[src/rtl/cdb_complete_arbiter_pkg.sv]
// Shared constants for the complete-stage CDB arbiter: slot count, FU
// index ordering, branch-mask widths and the default starvation limit.
package cdb_complete_arbiter_pkg;

  localparam int CDB_N            = 2;
  localparam int NUM_FU_TOTAL     = 4;
  localparam int B_MASK           = 4;  // branch-mask width carried by each instruction
  localparam int B_MASK_MASK      = B_MASK;
  localparam int CDB_STARVE_LIMIT = 4;

  // Lower index = higher base priority on the CDB.
  localparam int FU_IDX_MULT_BASE   = 0;
  localparam int FU_IDX_LDST_BASE   = 1;
  localparam int FU_IDX_ALU_BASE    = 2;
  localparam int FU_IDX_BRANCH_BASE = 3;

  typedef enum logic [1:0] {
    FU_MULT   = 2'(FU_IDX_MULT_BASE),
    FU_LDST   = 2'(FU_IDX_LDST_BASE),
    FU_ALU    = 2'(FU_IDX_ALU_BASE),
    FU_BRANCH = 2'(FU_IDX_BRANCH_BASE)
  } fu_kind_e;

  // Width of a saturating age counter that must be able to hold `limit`.
  function automatic int age_width(input int limit);
    return $clog2(limit + 1);
  endfunction

endpackage

[src/rtl/cdb_complete_arbiter_if.sv]
// FU-result / CDB-grant bundle between the FU output registers (master)
// and the complete-stage arbiter (slave).
interface cdb_complete_arbiter_if #(
  parameter int N      = cdb_complete_arbiter_pkg::CDB_N,
  parameter int NUM_FU = cdb_complete_arbiter_pkg::NUM_FU_TOTAL
) ();
  import cdb_complete_arbiter_pkg::*;

  logic [NUM_FU-1:0]             fu_req;
  logic [NUM_FU-1:0][B_MASK-1:0] fu_b_mask;
  logic [B_MASK_MASK-1:0]        b_mm_resolve;
  logic                          b_mm_mispred;

  logic [N-1:0][NUM_FU-1:0]      complete_gnt_bus;
  logic [NUM_FU-1:0]             fu_gnt;
  logic [NUM_FU-1:0]             fu_squash;
  logic [N-1:0]                  cdb_slot_valid;
  logic                          starve_active;

  modport master (
    output fu_req, fu_b_mask, b_mm_resolve, b_mm_mispred,
    input  complete_gnt_bus, fu_gnt, fu_squash, cdb_slot_valid, starve_active
  );

  modport slave (
    input  fu_req, fu_b_mask, b_mm_resolve, b_mm_mispred,
    output complete_gnt_bus, fu_gnt, fu_squash, cdb_slot_valid, starve_active
  );

endinterface

[src/rtl/cdb_complete_arbiter_slot.sv]
// Combinational N-of-M priority selector. Grants the lowest-index
// requesters into the top `avail` slots of an N-slot window, so that a
// second instance fed with "N minus earlier grants" continues filling
// exactly where the first left off and the two grant matrices can be ORed.
module cdb_slot_select #(
  parameter  int N  = 2,
  parameter  int M  = 4,
  localparam int CW = $clog2(N + 1)
) (
  input  logic [M-1:0]        req,
  input  logic [CW-1:0]       avail,
  output logic [N-1:0][M-1:0] gnt,
  output logic [CW-1:0]       cnt
);

  // Request i with rank r (number of lower-index requests) lands in slot
  // (N - avail) + r, if that slot exists.
  always_comb begin
    int run;
    int base;
    gnt  = '0;
    cnt  = '0;
    run  = 0;
    base = N - int'(avail);
    for (int i = 0; i < M; i++) begin
      if (req[i]) begin
        for (int k = 0; k < N; k++)
          if (k == base + run) gnt[k][i] = 1'b1;
        run++;
      end
    end
    for (int k = 0; k < N; k++) cnt = cnt + CW'(|gnt[k]);
  end

endmodule

[src/rtl/cdb_complete_arbiter.sv]
// Complete-stage CDB arbiter: shares N CDB slots among FU result ports
// using fixed priority by FU index, with starving requesters promoted
// ahead of everyone else and mispredict-squashed requests dropped.
module cdb_complete_arbiter
  import cdb_complete_arbiter_pkg::*;
#(
  parameter int N            = CDB_N,
  parameter int NUM_FU       = NUM_FU_TOTAL,
  parameter int STARVE_LIMIT = CDB_STARVE_LIMIT
) (
  input  logic                  clock,
  input  logic                  reset,
  cdb_complete_arbiter_if.slave bus
);

  localparam int AW = age_width(STARVE_LIMIT);
  localparam int CW = $clog2(N + 1);

  logic [NUM_FU-1:0]         squash, eff_req, starve, rest, gnt_any;
  logic [NUM_FU-1:0][AW-1:0] age;
  logic [N-1:0][NUM_FU-1:0]  gnt_s, gnt_r, gnt;
  logic [CW-1:0]             cnt_s, cnt_r, avail_r;
  logic [N-1:0]              slot_vld;

  // Per-FU squash and starvation qualification.
  for (genvar i = 0; i < NUM_FU; i++) begin : g_fu
    assign squash[i] = bus.fu_req[i] & bus.b_mm_mispred
                     & (|(bus.fu_b_mask[i] & bus.b_mm_resolve));
    assign starve[i] = eff_req[i] & (age[i] == AW'(STARVE_LIMIT));
  end

  assign eff_req = bus.fu_req & ~squash;
  assign rest    = eff_req & ~starve;

  // Starvers get first pick of the slots.
  cdb_slot_select #(.N(N), .M(NUM_FU)) u_sel_starve (
    .req   (starve),
    .avail (CW'(N)),
    .gnt   (gnt_s),
    .cnt   (cnt_s)
  );

  // Everyone else fills whatever the starvers left.
  assign avail_r = CW'(N) - cnt_s;

  cdb_slot_select #(.N(N), .M(NUM_FU)) u_sel_rest (
    .req   (rest),
    .avail (avail_r),
    .gnt   (gnt_r),
    .cnt   (cnt_r)
  );

  assign gnt = gnt_s | gnt_r;

  // Fold the slot grants per FU; slots fill contiguously so validity is a count compare.
  always_comb begin
    gnt_any  = '0;
    slot_vld = '0;
    for (int k = 0; k < N; k++) begin
      gnt_any     = gnt_any | gnt[k];
      slot_vld[k] = (int'(cnt_s) + int'(cnt_r)) > k;
    end
  end

  // Outputs are held at zero for as long as reset is asserted.
  assign bus.complete_gnt_bus = reset ? gnt            : '0;
  assign bus.fu_gnt           = reset ? gnt_any        : '0;
  assign bus.fu_squash        = reset ? squash         : '0;
  assign bus.cdb_slot_valid   = reset ? slot_vld       : '0;
  assign bus.starve_active    = reset ? (|starve)      : 1'b0;

  // Age: saturating count of consecutive losing cycles; any other outcome clears it.
  always_ff @(posedge clock or negedge reset) begin
    if (!reset) begin
      age <= '0;
    end else begin
      for (int i = 0; i < NUM_FU; i++) begin
        if (eff_req[i] && !gnt_any[i]) begin
          if (age[i] != AW'(STARVE_LIMIT)) age[i] <= age[i] + AW'(1);
        end else begin
          age[i] <= '0;
        end
      end
    end
  end

endmodule

[src/flat_wrapper.sv]
// flat-port wrapper written by rule: the top's interface ports become plain ports
module cdb_complete_arbiter_flat import cdb_complete_arbiter_pkg::*;
#(
  parameter int N            = CDB_N,
  parameter int NUM_FU       = NUM_FU_TOTAL,
  parameter int STARVE_LIMIT = CDB_STARVE_LIMIT
)
  (clock, reset, bus_fu_req, bus_fu_b_mask, bus_b_mm_resolve, bus_b_mm_mispred, bus_complete_gnt_bus, bus_fu_gnt, bus_fu_squash, bus_cdb_slot_valid, bus_starve_active);
  cdb_complete_arbiter_if #(.N(N), .NUM_FU(NUM_FU)) bus_i ();
  input  logic clock;
  input  logic reset;
  input wire logic [$bits(bus_i.fu_req)-1:0] bus_fu_req;
  input wire logic [$bits(bus_i.fu_b_mask)-1:0] bus_fu_b_mask;
  input wire logic [$bits(bus_i.b_mm_resolve)-1:0] bus_b_mm_resolve;
  input wire logic [$bits(bus_i.b_mm_mispred)-1:0] bus_b_mm_mispred;
  output wire logic [$bits(bus_i.complete_gnt_bus)-1:0] bus_complete_gnt_bus;
  output wire logic [$bits(bus_i.fu_gnt)-1:0] bus_fu_gnt;
  output wire logic [$bits(bus_i.fu_squash)-1:0] bus_fu_squash;
  output wire logic [$bits(bus_i.cdb_slot_valid)-1:0] bus_cdb_slot_valid;
  output wire logic [$bits(bus_i.starve_active)-1:0] bus_starve_active;
  assign bus_i.fu_req = bus_fu_req;
  assign bus_i.fu_b_mask = bus_fu_b_mask;
  assign bus_i.b_mm_resolve = bus_b_mm_resolve;
  assign bus_i.b_mm_mispred = bus_b_mm_mispred;
  assign bus_complete_gnt_bus = bus_i.complete_gnt_bus;
  assign bus_fu_gnt = bus_i.fu_gnt;
  assign bus_fu_squash = bus_i.fu_squash;
  assign bus_cdb_slot_valid = bus_i.cdb_slot_valid;
  assign bus_starve_active = bus_i.starve_active;
  cdb_complete_arbiter #(.N(N), .NUM_FU(NUM_FU), .STARVE_LIMIT(STARVE_LIMIT)) u_core (.clock(clock), .reset(reset), .bus(bus_i));
endmodule
[config.mk]
export PLATFORM = asap7
export DESIGN_NAME = cdb_complete_arbiter_flat
export DESIGN_NICKNAME = d
export VERILOG_FILES = /design/src/rtl/cdb_complete_arbiter_pkg.sv /design/src/rtl/cdb_complete_arbiter_if.sv /design/src/rtl/cdb_complete_arbiter_slot.sv /design/src/rtl/cdb_complete_arbiter.sv /design/src/flat_wrapper.sv
export SDC_FILE = /design/constraint.sdc
export NUM_CORES = 1
export LEC_CHECK = 0
export ABC_AREA = 0
export BUFFER_PORTS_ARGS = -buffer_cell BUFx4_ASAP7_75t_R
export CORE_MARGIN = 2
export CORE_UTILIZATION = 53
export CORNER = WC
export CTS_CLUSTER_SIZE = 20
export DETAILED_ROUTE_END_ITERATION = 10
export PLACE_DENSITY = 0.82
export SETUP_SLACK_MARGIN = 40.0
export SLEW_MARGIN = 20
export SYNTH_ARGS = -nofsm -noshare
export SYNTH_HDL_FRONTEND = slang
export SYNTH_SLANG_ARGS = --single-unit
[constraint.sdc]
# times in ps, capacitances in fF
create_clock -name clock -period 1030 [get_ports clock]
set_input_delay 257.5 -clock clock [delete_from_list [all_inputs] [get_ports clock]]
set_output_delay 257.5 -clock clock [all_outputs]
set_load 2 [all_outputs]
; ---- Yosys cells after proc, flatten, opt, wreduce, memory -nomap -nowiden
; Cells that the tools add are included.
[op_classes]
n_addsub = 16
magnitude_cmp = 2
eq_ne = 19
muxes = 48
n_bitwise = 22
reduce_logical = 24
[ops]
columns = cell, count
row1 = 2-bit by 32-bit equality test with 1-bit output (first input constant), 7
row2 = 32-bit zero test, 7
row3 = 32-bit by 2-bit adder with 32-bit output (second input constant), 4
row4 = 32-bit 2-to-1 mux, 4
row5 = 32-bit adder, 3
row6 = 32-bit by 1-bit greater-than comparator with 1-bit output (second input constant), 1
row7 = 32-bit by 2-bit greater-than comparator with 1-bit output (second input constant), 1
row8 = 1-bit 2-to-1 mux, 32
row9 = 4-bit OR reduction, 8
row10 = 4-bit AND, 6
row11 = 3-bit 2-to-1 mux, 8
row12 = 3-bit by 1-bit adder with 3-bit output (second input constant), 4
row13 = 1-bit AND, 12
row14 = 3-bit equality test (second input constant), 4
row15 = 3-bit != test (second input constant), 4
row16 = 4-bit 2-to-1 mux, 2
row17 = 8-bit 2-to-1 mux, 1
row18 = 2-bit != test (second input constant), 4
row19 = 4-bit NOT, 2
row20 = 8-bit bitwise OR, 1
row21 = 1-bit by 1-bit adder with 2-bit output, 2
row22 = 1-bit logical AND, 4
row23 = 1-bit zero test, 4
row24 = 4-bit bitwise OR, 1
row25 = other kinds (5), 5
[word_totals]
ff_bits = 12
inputBits = 27
wordCells = 135

; ---- Logic depth before layout (Yosys ltp)
; Gate-level depths: netlist (run 1).
[logic_depth]
ltp_word = 27
depth_mapped = 9
ltp_nobuf = 8

; ---- Modules after synthesis
; From an unflattened synthesis (run 1), not the netlist that was laid out.
[unflattened]
cells_unflattened = 293
area_unflattened_um2 = 34.292
[modules_own_cells]
columns = module, instances, cells_per_inst, area_per_inst_um2, seq_area_each_um2
row1 = cdb_slot_select, 2, 86, 9.419, 0.000
row2 = cdb_complete_arbiter, 1, 121, 15.455, 4.549

; ---- Least setup slack after synthesis (run 1)
; No wires, ideal clock.
[synth_path]
path_type = input -> output
startpoint = input port bus_b_mm_resolve[0]
endpoint = output port bus_fu_gnt[3]
arrival_ps = 662.2
required_ps = 772.5
setup_slack_ps = 110.3
cell_stages = 8
n_path_buf = 0
cell_sequence = AO22x1 > OAI21x1 > AND2x2 > XNOR2x2 > AOI211x1 > AND4x1 > OA21x2 > AO21x2
[synth_between]
elab_chain_len = 25
elab_cells_between_ends = 64
cone_classes = add/sub (8) / eq/ne (4) / mux (24) / bitwise (18) / reduce/logical (10)
[synth_lines]
columns = element, line
row1 = start: declaration, flat_wrapper.sv:14  ; input wire logic [$bits(bus_i.b_mm_resolve)-1:0] bus_b_mm_resolve;
row2 = 4-bit AND, cdb_complete_arbiter.sv:28  ; & (|(bus.fu_b_mask[i] & bus.b_mm_resolve));
row3 = 4-bit OR reduction, cdb_complete_arbiter.sv:28
row4 = 1-bit AND, cdb_complete_arbiter.sv:28
row5 = 4-bit NOT (*), cdb_complete_arbiter.sv:32  ; assign eff_req = bus.fu_req & ~squash;
row6 = 4-bit AND (*), cdb_complete_arbiter.sv:32
row7 = 1-bit AND, cdb_complete_arbiter.sv:29  ; assign starve[i] = eff_req[i] & (age[i] == AW'(STARVE_LIMIT));
row8 = 1-bit 2-to-1 mux, cdb_complete_arbiter_slot.sv:26  ; if (req[i]) begin
row9 = 32-bit by 2-bit adder with 32-bit output, cdb_complete_arbiter_slot.sv:29  ; run++;
row10 = [9 not listed], -
row11 = 2-bit by 2-bit subtractor with 3-bit output, cdb_complete_arbiter_slot.sv:24  ; base = N - int'(avail);
row12 = 32-bit adder, cdb_complete_arbiter_slot.sv:28  ; if (k == base + run) gnt[k][i] = 1'b1;
row13 = 2-bit by 32-bit equality test with 1-bit output / 32-bit zero test (equally long branches), cdb_complete_arbiter_slot.sv:28
row14 = 1-bit 2-to-1 mux, cdb_complete_arbiter_slot.sv:28
row15 = 1-bit 2-to-1 mux, cdb_complete_arbiter_slot.sv:26
row16 = 8-bit bitwise OR (*), cdb_complete_arbiter.sv:53  ; assign gnt = gnt_s | gnt_r;
row17 = 4-bit bitwise OR (*), cdb_complete_arbiter.sv:60  ; gnt_any = gnt_any | gnt[k];
row18 = 4-bit 2-to-1 mux (*), cdb_complete_arbiter.sv:67  ; assign bus.fu_gnt = reset ? gnt_any : '0;
row19 = end: declaration, flat_wrapper.sv:17  ; output wire logic [$bits(bus_i.fu_gnt)-1:0] bus_fu_gnt;
; Mark *: on every way between the ends. The rest lies on a longest branch, timed or not.

; ---- Worst setup path after layout (run 1)
[layout_path]
startpoint = input port bus_b_mm_resolve[2]
endpoint = output port bus_fu_gnt[3]
; The elaborated chain is that of the path after synthesis.

==> results_dict.tcl, run 1 <==
set metrics [dict create \
    status "complete, no violations" \
    clk_latency_ps 61 \
    cts_buffer_depth 2 \
    mappedNetlistArea_sq_um 20.25 \
    yosys.cell_types.count 34 \
    switching_share 0.3448 \
    crit_path_start_kind "input port" \
    syn_area_per_cell_sq_um 0.1235 \
    clock.fmax_ghz 1.021 \
    clockRootBuffer "BUFx2" \
    critPathMaxFanout 5 \
    holdBufCountCts 0 \
    rows 22 \
    synthTopCellsByArea "DFFASRHQNx1 (22%), AND3x1 (9.1%), AND2x2 (6.9%), AO22x1 (4.5%), NAND2x1 (4.3%)" \
    start_util 0.5587 \
    viasPerCell 6.686 \
    slowest_delay_ps 65 \
    final_cell_mix "BUFx4 (45), AND3x1 (20), BUFx2 (18)" \
    grt_pass1_vias 1683 \
    fin_crit_ps 979.6 \
    routabilityCongestion 0.5224 \
    largest_registers "u_core.age: 12 flops" \
    drive_gt1_frac 0.5000 \
    hold_viol 0 \
    detail-route-antenna-nets 0 \
    port_buffers 45 \
    p_sw_uw 10.96 \
    final.fill_count 180 \
    synth_area_leader_cell "DFFASRHQNx1" \
    wl_per_cell_um 1.836 \
    finalCritPeriodShare 0.9511 \
    fin_ws_ps 50.36 \
    synth_seq_cells 12 \
    p_total_uw 31.80 \
    cp-end-kind "output port" \
    regArea_sq_um 4.549 \
    maxSlewViolCount 0 \
    setup_viol 0 \
    final_cells 280 \
    synthArstFlopShare 1.000 \
    clock_skew_ps 4.753 \
    antenna_cells 0 \
    yosysWarnings 1 \
    critical_path.startpoint "bus_b_mm_resolve[2]" \
    drtIter0Drc 19 \
    cts_tree "built" \
    worst_slew_pin_slew_ps 93.40 \
    overflow 0 \
    grt_pass1_wl_um 780 \
    vias 1872 \
    die_w_um 10.18 \
    p_per_area_nw_per_um2 1127 \
    dp.cells 263 \
    wl_m2_um 165 \
    critical_path_class "in2out" \
    clkTransAtPathRegs_ps 36 \
    drtPass1Iterations 3 \
    r2r-start "u_core.age[8]" \
    cp.arrival_ps 722 \
    path_cells "BUFx4 -> AO22x1 -> OAI21x1 -> AND3x4 -> XNOR2x2 -> XNOR2x2 -> XNOR2x1 -> AO32x1 -> AO21x2 -> BUFx4" \
    die-area_sq_um 103.7 \
    clock_sinks 12 \
    fin_tns_setup_ps 0 \
    wl_m4_um 81 \
    layout.nets 264 \
    leakage_nw 363.9 \
    groute.usage.overall 0.05761 \
    fp.coreArea_sq_um 36.25 \
    wl_um 514 \
    max-slew-margin-rel 0.7081 \
    clockPowerShare 0.268 \
    p_int_uw 20.47 \
    grt_max_degree 32 \
    final_common_cell "BUFx4" \
    synth_ff_type "DFFASRHQNx1" \
    worstHoldStart "u_core.age[5]" \
    ios 46 \
    drv_cap 0 \
    power_frac_seq 0.234 \
    hp-class "reg2reg" \
    syn_inst 164 \
    post-place-ws_ps 21.07 \
    largest_reg_flops 12 \
    syn2layout_area_growth_pct 39.31 \
    p_comb_frac 0.498 \
    fin_hold_ws_ps 118.1 \
    regMostFlops "u_core.age" \
    drc 0 \
    dp_hpwl_um 423.2 \
    slowest_stage "XNOR2x2" \
    multi_input_area_sq_um 14.73 \
    cp.required_ps 773 \
    ys_seq_area_frac 0.2246 \
    m3WireLength_um 251 \
    cts_inserted_buffers 3 \
    irDropWorstVdd_v 0.0003209 \
    synth_top_area_share 0.2246 \
    rsz0062_at_grt "false" \
    ctsHtreeMaxLevel 1 \
    die_h_um 10.18 \
]
[routing by layer]
layer  vias to the layer above  share of wire  track usage
M7                           -              0            0
M6                           0              0            0
M5                           0          0.031      0.01153
M4                          15           0.16      0.04520
M3                         143           0.49       0.1200
M2                         988           0.32       0.1040
M1                         726              -            -
[cells in the mapped netlist (2+ instances only)]
cell type / number
OAI21x1: 6
AO22x1: 7
XNOR2x2: 5
AOI211x1: 2
OA211x2: 4
OA21x2: 4
NOR2x1: 5
AND2x2: 16
MAJx2: 2
BUFx2: 3
NAND2x1: 10
BUFx3: 3
AO21x1: 9
XOR2x2: 4
AO211x2: 2
AO32x1: 5
DFFASRHQNx1: 12
AND3x1: 21
AO21x2: 2
OR3x1: 6
AO22x2: 2
AND4x1: 6
INVx1: 16
AND4x2: 2
[what timing repair did]
| action | CTS | global route |
|---|---|---|
| hold endpoints to repair | 0 | 0 |
| setup endpoints to repair | 5 | 4 |
| pin swaps | 2 | 11 |
| setup buffers | 2 | 11 |
| gates resized for setup | 2 | 5 |
[final timing paths]
check,end,cells after the start,slack [ps]
worst min register to register,u_core.age[5],2,118
max in group asynchronous,u_core.age[7],1,795
worst min-delay path,u_core.age[5],2,118
worst max register to register,u_core.age[11],10,481
min in group asynchronous,u_core.age[3],1,204
worst max-delay path,bus_fu_gnt[3],10,50
[area by class of cell]
class,count,area share
Timing Repair Buffer,63,0.2140
Tap cell,44,0.04548
Multi-Input combinational cell,129,0.5220
Tie cell,12,0.01860
Inverter,16,0.02481
Clock buffer,4,0.01395
Sequential cell,12,0.1612
[worst max-delay path: cells and delay by family]
family	cells	cell delay (ps)
buffers and inverters	2	79
AOI/OAI and AO/OA	4	178
and+or+nand+nor	1	62
xor gates and xnor gates	3	143
[power groups by stage]
stage	clock network, mW	logic (mW)	registers [mW]
2_1_floorplan	0	0.0101	0.00756
3_3_place_gp	0	0.0148	0.00760
3_5_place_dp	0	0.0149	0.00763
4_1_cts	0.00853	0.0151	0.00744
5_1_grt	0.00900	0.0164	0.00748
6_report	0.00851	0.0158	0.00745
[metrics by stage]
step,area (sq um),utilization
after floorplan,20.73,-
after global placement,26.49,0.7309
after detailed placement,26.49,0.7309
after CTS,27.22,0.7510
after global routing,28.21,0.7784
final,28.21,0.7784
[cell families (layout without fill, tap and decap cells)]
group,after synthesis,in the layout,share of synthesized area
simple gates,71,71,0.3384
compound gates,46,46,0.2837
flops,12,12,0.2246
buf+inv,22,83,0.05832
xor+xnor,10,10,0.07991
fa+ha+maj,2,2,0.01296
other cells,1,12,0.002160
(Power assumes the default switching activity.)
==> run 2: changes to the inputs <==
Settings changed: BUFFER_PORTS_ARGS -buffer_cell BUFx4_ASAP7_75t_R to unset, CORE_UTILIZATION 53 to 59, DONT_BUFFER_PORTS set to 1, PLACE_DENSITY 0.82 to 0.77.
==> results_dict.tcl, run 2 (same netlist as run 1, synthesis figures left out) <==
set metrics [dict create \
    status "complete, no violations" \
    vias 1581 \
    ios 46 \
    hold_viol 0 \
    irDropWorstVdd_v 0.0008875 \
    routabilityCongestion 0.5012 \
    critical_path.top_delay_family "compound AO/OA/AOI/OAI gates" \
    grt_max_degree 32 \
    die_w_um 9.858 \
    clk_latency_ps 60 \
    finalCritPeriodShare 0.9297 \
    setup_viol 0 \
    leakage_nw 223.6 \
    groute.usage.overall 0.05762 \
    wl_um 479 \
    drive_gt1_frac 0.3046 \
    cp.required_ps 773 \
    syn2layout_area_growth_pct 8.349 \
    worst_slew_pin_slew_ps 164.9 \
    detail-route-antenna-nets 0 \
    die_h_um 9.858 \
    clock_sinks 12 \
    fin_tns_setup_ps 0 \
    crit_buf_inv 0 \
    switching_share 0.3526 \
    start_util 0.6182 \
    placed_area_sq_um 21.55 \
    cts_inserted_buffers 3 \
    slowest_stage "AOI211x1" \
    critPathMaxFanout 9 \
    min_path_cells 2 \
    viasPerCell 7.319 \
    postCtsSetupRepairBufs 0 \
    critical_path_class "in2out" \
    clockPowerShare 0.319 \
    overflow 0 \
    antenna_cells 0 \
    clock_skew_ps 4.126 \
    rr_worst_depth 8 \
    p_int_uw 16.75 \
    cts_tree "built" \
    final_area_sq_um 21.94 \
    p_sw_uw 9.243 \
    die-area_sq_um 97.18 \
    maxSlewViolCount 0 \
    crit_path_start_kind "input port" \
    final_cell_mix "AND3x1 (21), INVx1 (16), AND2x2 (16)" \
    rsz0062_at_grt "false" \
    fp.coreArea_sq_um 32.76 \
    post-place-ws_ps 74.98 \
    port_buffers 0 \
    holdBufCountCts 0 \
    drv_cap 0 \
    r2r-start "u_core.age[2]" \
    clkTransAtPathRegs_ps 35 \
    grt_pass1_vias 1501 \
    regToRegSetupSlack_ps 447 \
    largest_registers "u_core.age: 12 flops" \
    clockRootBuffer "BUFx2" \
    rows 21 \
    largest_reg_flops 12 \
    path_cells "AO22x1 -> OAI21x1 -> AND2x2 -> XNOR2x2 -> AOI211x1 -> AND4x1 -> OA21x2 -> AO21x2" \
    cp-end-kind "output port" \
    hold_end "u_core.age[5]" \
    p_comb_frac 0.395 \
    power_frac_seq 0.285 \
    ctsHtreeMaxLevel 1 \
    cp.arrival_ps 700 \
    regMostFlops "u_core.age" \
    cts_buffer_depth 2 \
    clock.fmax_ghz 1.044 \
    worstHoldStart "u_core.age[5]" \
    final_common_cell "AND3x1" \
    grt_pass1_wl_um 747 \
    wl_per_cell_um 2.218 \
    layout.nets 202 \
    slowest_delay_ps 85 \
    drtIter0Drc 55 \
    hp-class "reg2reg" \
    drtPass1Iterations 4 \
    drc 0 \
    dp_hpwl_um 404.8 \
    max-slew-margin-rel 0.4848 \
    cts_resized 0 \
    regToRegEndpoint "u_core.age[8]" \
    fin_util 0.6698 \
    p_per_area_nw_per_um2 1195 \
    fin_ws_ps 72.39 \
    fin_crit_ps 957.6 \
]
-- run 2: stage by stage --
step	power (mW)	hold slack, ps	cells
2_1_floorplan	0.01761	110.1	175
5_1_grt	0.02717	122.3	216
6_report	0.02622	118.5	216
4_1_cts	0.02631	117.6	216
3_3_place_gp	0.01784	114.0	212
3_5_place_dp	0.01801	118.4	212
-- run 2: cell type report --
class | instances | area, sq um
clock buffer | 4 | 0.3937
multi-input combinational | 129 | 14.48
fill | 186 | 10.82
sequential | 12 | 4.549
tie | 12 | 0.5249
inverter | 16 | 0.6998
timing repair buffer | 1 | 0.07290
tap | 42 | 1.225
-- run 2: metal layers --
layer | GRT usage | vias to the layer above | wire length (um)
M6 | 0 | 0 | 0
M4 | 0.04455 | 21 | 68
M1 | - | 601 | -
M2 | 0.1035 | 850 | 154
M5 | 0.009232 | 0 | 20
M7 | 0 | - | 0
M3 | 0.1226 | 109 | 236
-- run 2: power by group through the flow --
stage               sequential [mW]  combinational, mW  clock (mW)
floorplan                   0.00756             0.0101           0
global placement            0.00762             0.0102           0
detailed placement          0.00765             0.0104           0
CTS                         0.00747             0.0104     0.00846
global route                0.00751             0.0108     0.00882
finish                      0.00748             0.0104     0.00838
-- run 2: worst max-delay path by stage --
stage,startpoint,end,depth (start not counted)
floorplan,bus_b_mm_resolve[0],bus_fu_gnt[3],8
global route,bus_b_mm_resolve[0],bus_fu_gnt[3],8
finish,bus_b_mm_resolve[0],bus_fu_gnt[3],8
global placement,bus_b_mm_resolve[0],bus_fu_gnt[3],9
CTS,bus_b_mm_resolve[0],bus_fu_gnt[3],8
detailed placement,bus_b_mm_resolve[0],bus_fu_gnt[3],8
-- run 2: tightest hold or removal path, stage by stage (launching register included) --
cell,delay (ps)
DFFASRHQNx1,101
OAI21x1,18
AND3x1,26
==> run 3: changes to the inputs <==
Settings changed: CORE_ASPECT_RATIO set to 1.5.
==> results_dict.tcl, run 3 (same netlist as run 1, synthesis figures left out) <==
set metrics [dict create \
    status "complete, no violations" \
    drtIter0Drc 26 \
    clk_latency_ps 60 \
    fp.coreArea_sq_um 31.71 \
    die_h_um 11.18 \
    viasPerCell 7.076 \
    die_w_um 8.783 \
    clock_skew_ps 4.010 \
    drc 0 \
    grt_pass1_vias 1525 \
    final_area_sq_um 22.10 \
    detail-route-antenna-nets 0 \
    final_cell_mix "AND3x1 (21), INVx1 (16), AND2x2 (16)" \
    p_per_area_nw_per_um2 1177 \
    layout.nets 201 \
    grt_pass1_wl_um 718 \
    slowest_delay_ps 101 \
    critical_path_class "in2out" \
    regMostFlops "u_core.age" \
    cp-end-kind "output port" \
    cts_buffer_depth 2 \
    drive_gt1_frac 0.3006 \
    clock.fmax_ghz 1.034 \
    ios 46 \
    drv_cap 0 \
    largest_reg_flops 12 \
    holdBufCountCts 0 \
    setup_viol 0 \
    final_common_cell "AND3x1" \
    largest_registers "u_core.age: 12 flops" \
    irDropWorstVdd_v 0.0006665 \
    cts_tree "built" \
    finalCritPeriodShare 0.9390 \
    drtPass1Iterations 2 \
    syn2layout_area_growth_pct 9.141 \
    hp-class "reg2reg" \
    clkTransAtPathRegs_ps 34 \
    routabilityCongestion 0.5129 \
    antenna_cells 0 \
    m3WireLength_um 232 \
    leakage_nw 222.4 \
    ctsHtreeMaxLevel 1 \
    clock_sinks 12 \
    wl_m2_um 124 \
    wl_um 447 \
    grt_max_degree 32 \
    maxSlewViolCount 0 \
    critical_path.top_delay_family "compound AO/OA/AOI/OAI gates" \
    hold_viol 0 \
    crit_buf_inv 0 \
    cp.required_ps 773 \
    fin_util 0.6970 \
    rsz0062_at_grt "false" \
    p_total_uw 26.01 \
    start_util 0.6386 \
    fin_tns_setup_ps 0 \
    fin_crit_ps 967.2 \
    slowest_stage "AND3x1" \
    overflow 0 \
    placed_area_sq_um 21.71 \
    wl_per_cell_um 2.004 \
    clockRootBuffer "BUFx2" \
    die-area_sq_um 98.15 \
    crit_path_start_kind "input port" \
    wl_m4_um 67 \
    postCtsSetupRepairBufs 0 \
    vias 1578 \
    port_buffers 0 \
    cts_inserted_buffers 3 \
    max-slew-margin-rel 0.4622 \
    dp_hpwl_um 385.5 \
    cts_resized 0 \
    cp.arrival_ps 710 \
    path_cells "AO22x1 -> OAI21x1 -> AND3x1 -> NOR2x1 -> OA211x2 -> AND4x1 -> OA21x2 -> AO21x2" \
    critPathMaxFanout 11 \
    groute.usage.overall 0.05503 \
    rows 25 \
    worst_slew_pin_slew_ps 172.1 \
]
-- run 3: changes by cell type in the layout (fill, tap and decap cells not counted) --
cell	before	now
BUFx2	4	3
-- run 3: final timing paths --
path / from / to / slack, ps / cells past startpoint
max in group asynchronous: reset / u_core.age[7] / 852 / 0
min in group asynchronous: reset / u_core.age[7] / 158 / 0
hold reg to reg: u_core.age[5] / u_core.age[5] / 117 / 2
setup reg to reg: u_core.age[0] / u_core.age[11] / 447 / 8
setup / recovery: bus_b_mm_resolve[0] / bus_fu_gnt[3] / 63 / 8
hold / removal: u_core.age[5] / u_core.age[5] / 117 / 2
-- run 3: routing by layer --
metal | GRT usage | up-vias | part of all wire
M4 | 0.04007 | 21 | 0.15
M1 | - | 600 | -
M5 | 0.01377 | 0 | 0.049
M7 | 0 | - | 0
M2 | 0.08318 | 849 | 0.28
M3 | 0.1280 | 108 | 0.52
M6 | 0 | 0 | 0
-- run 3: worst min-delay path: stages, from the launching register on --
cell and delay [ps]:
DFFASRHQNx1 100, OAI21x1 18, AND3x1 26
-- run 3: metrics by stage --
stage / worst slack (ps) / cells / hold WS [ps]
5_1_grt: 50.27 / 223 / 120.9
2_1_floorplan: 110.3 / 175 / 110.1
3_5_place_dp: 65.90 / 219 / 116.3
3_3_place_gp: 74.94 / 219 / 115.1
6_report: 62.84 / 223 / 116.7
4_1_cts: 66.06 / 223 / 115.7
-- run 3: layout make-up --
class	count	area [sq um]
multi-input combinational	129	14.48
fill	170	9.608
sequential	12	4.549
tap	50	1.458
inverter	16	0.6998
tie	12	0.5249
clock buffer	4	0.3937
-- run 3: power by group --
part | internal [mW] | total (mW) | leakage [nW] | switching [mW]
clock | 0.00486 | 0.00835 | 6.13 | 0.00348
combinational | 0.00500 | 0.0102 | 194 | 0.00500
sequential | 0.00684 | 0.00747 | 22.6 | 0.000602
total | 0.0167 | 0.0260 | 222 | 0.00908
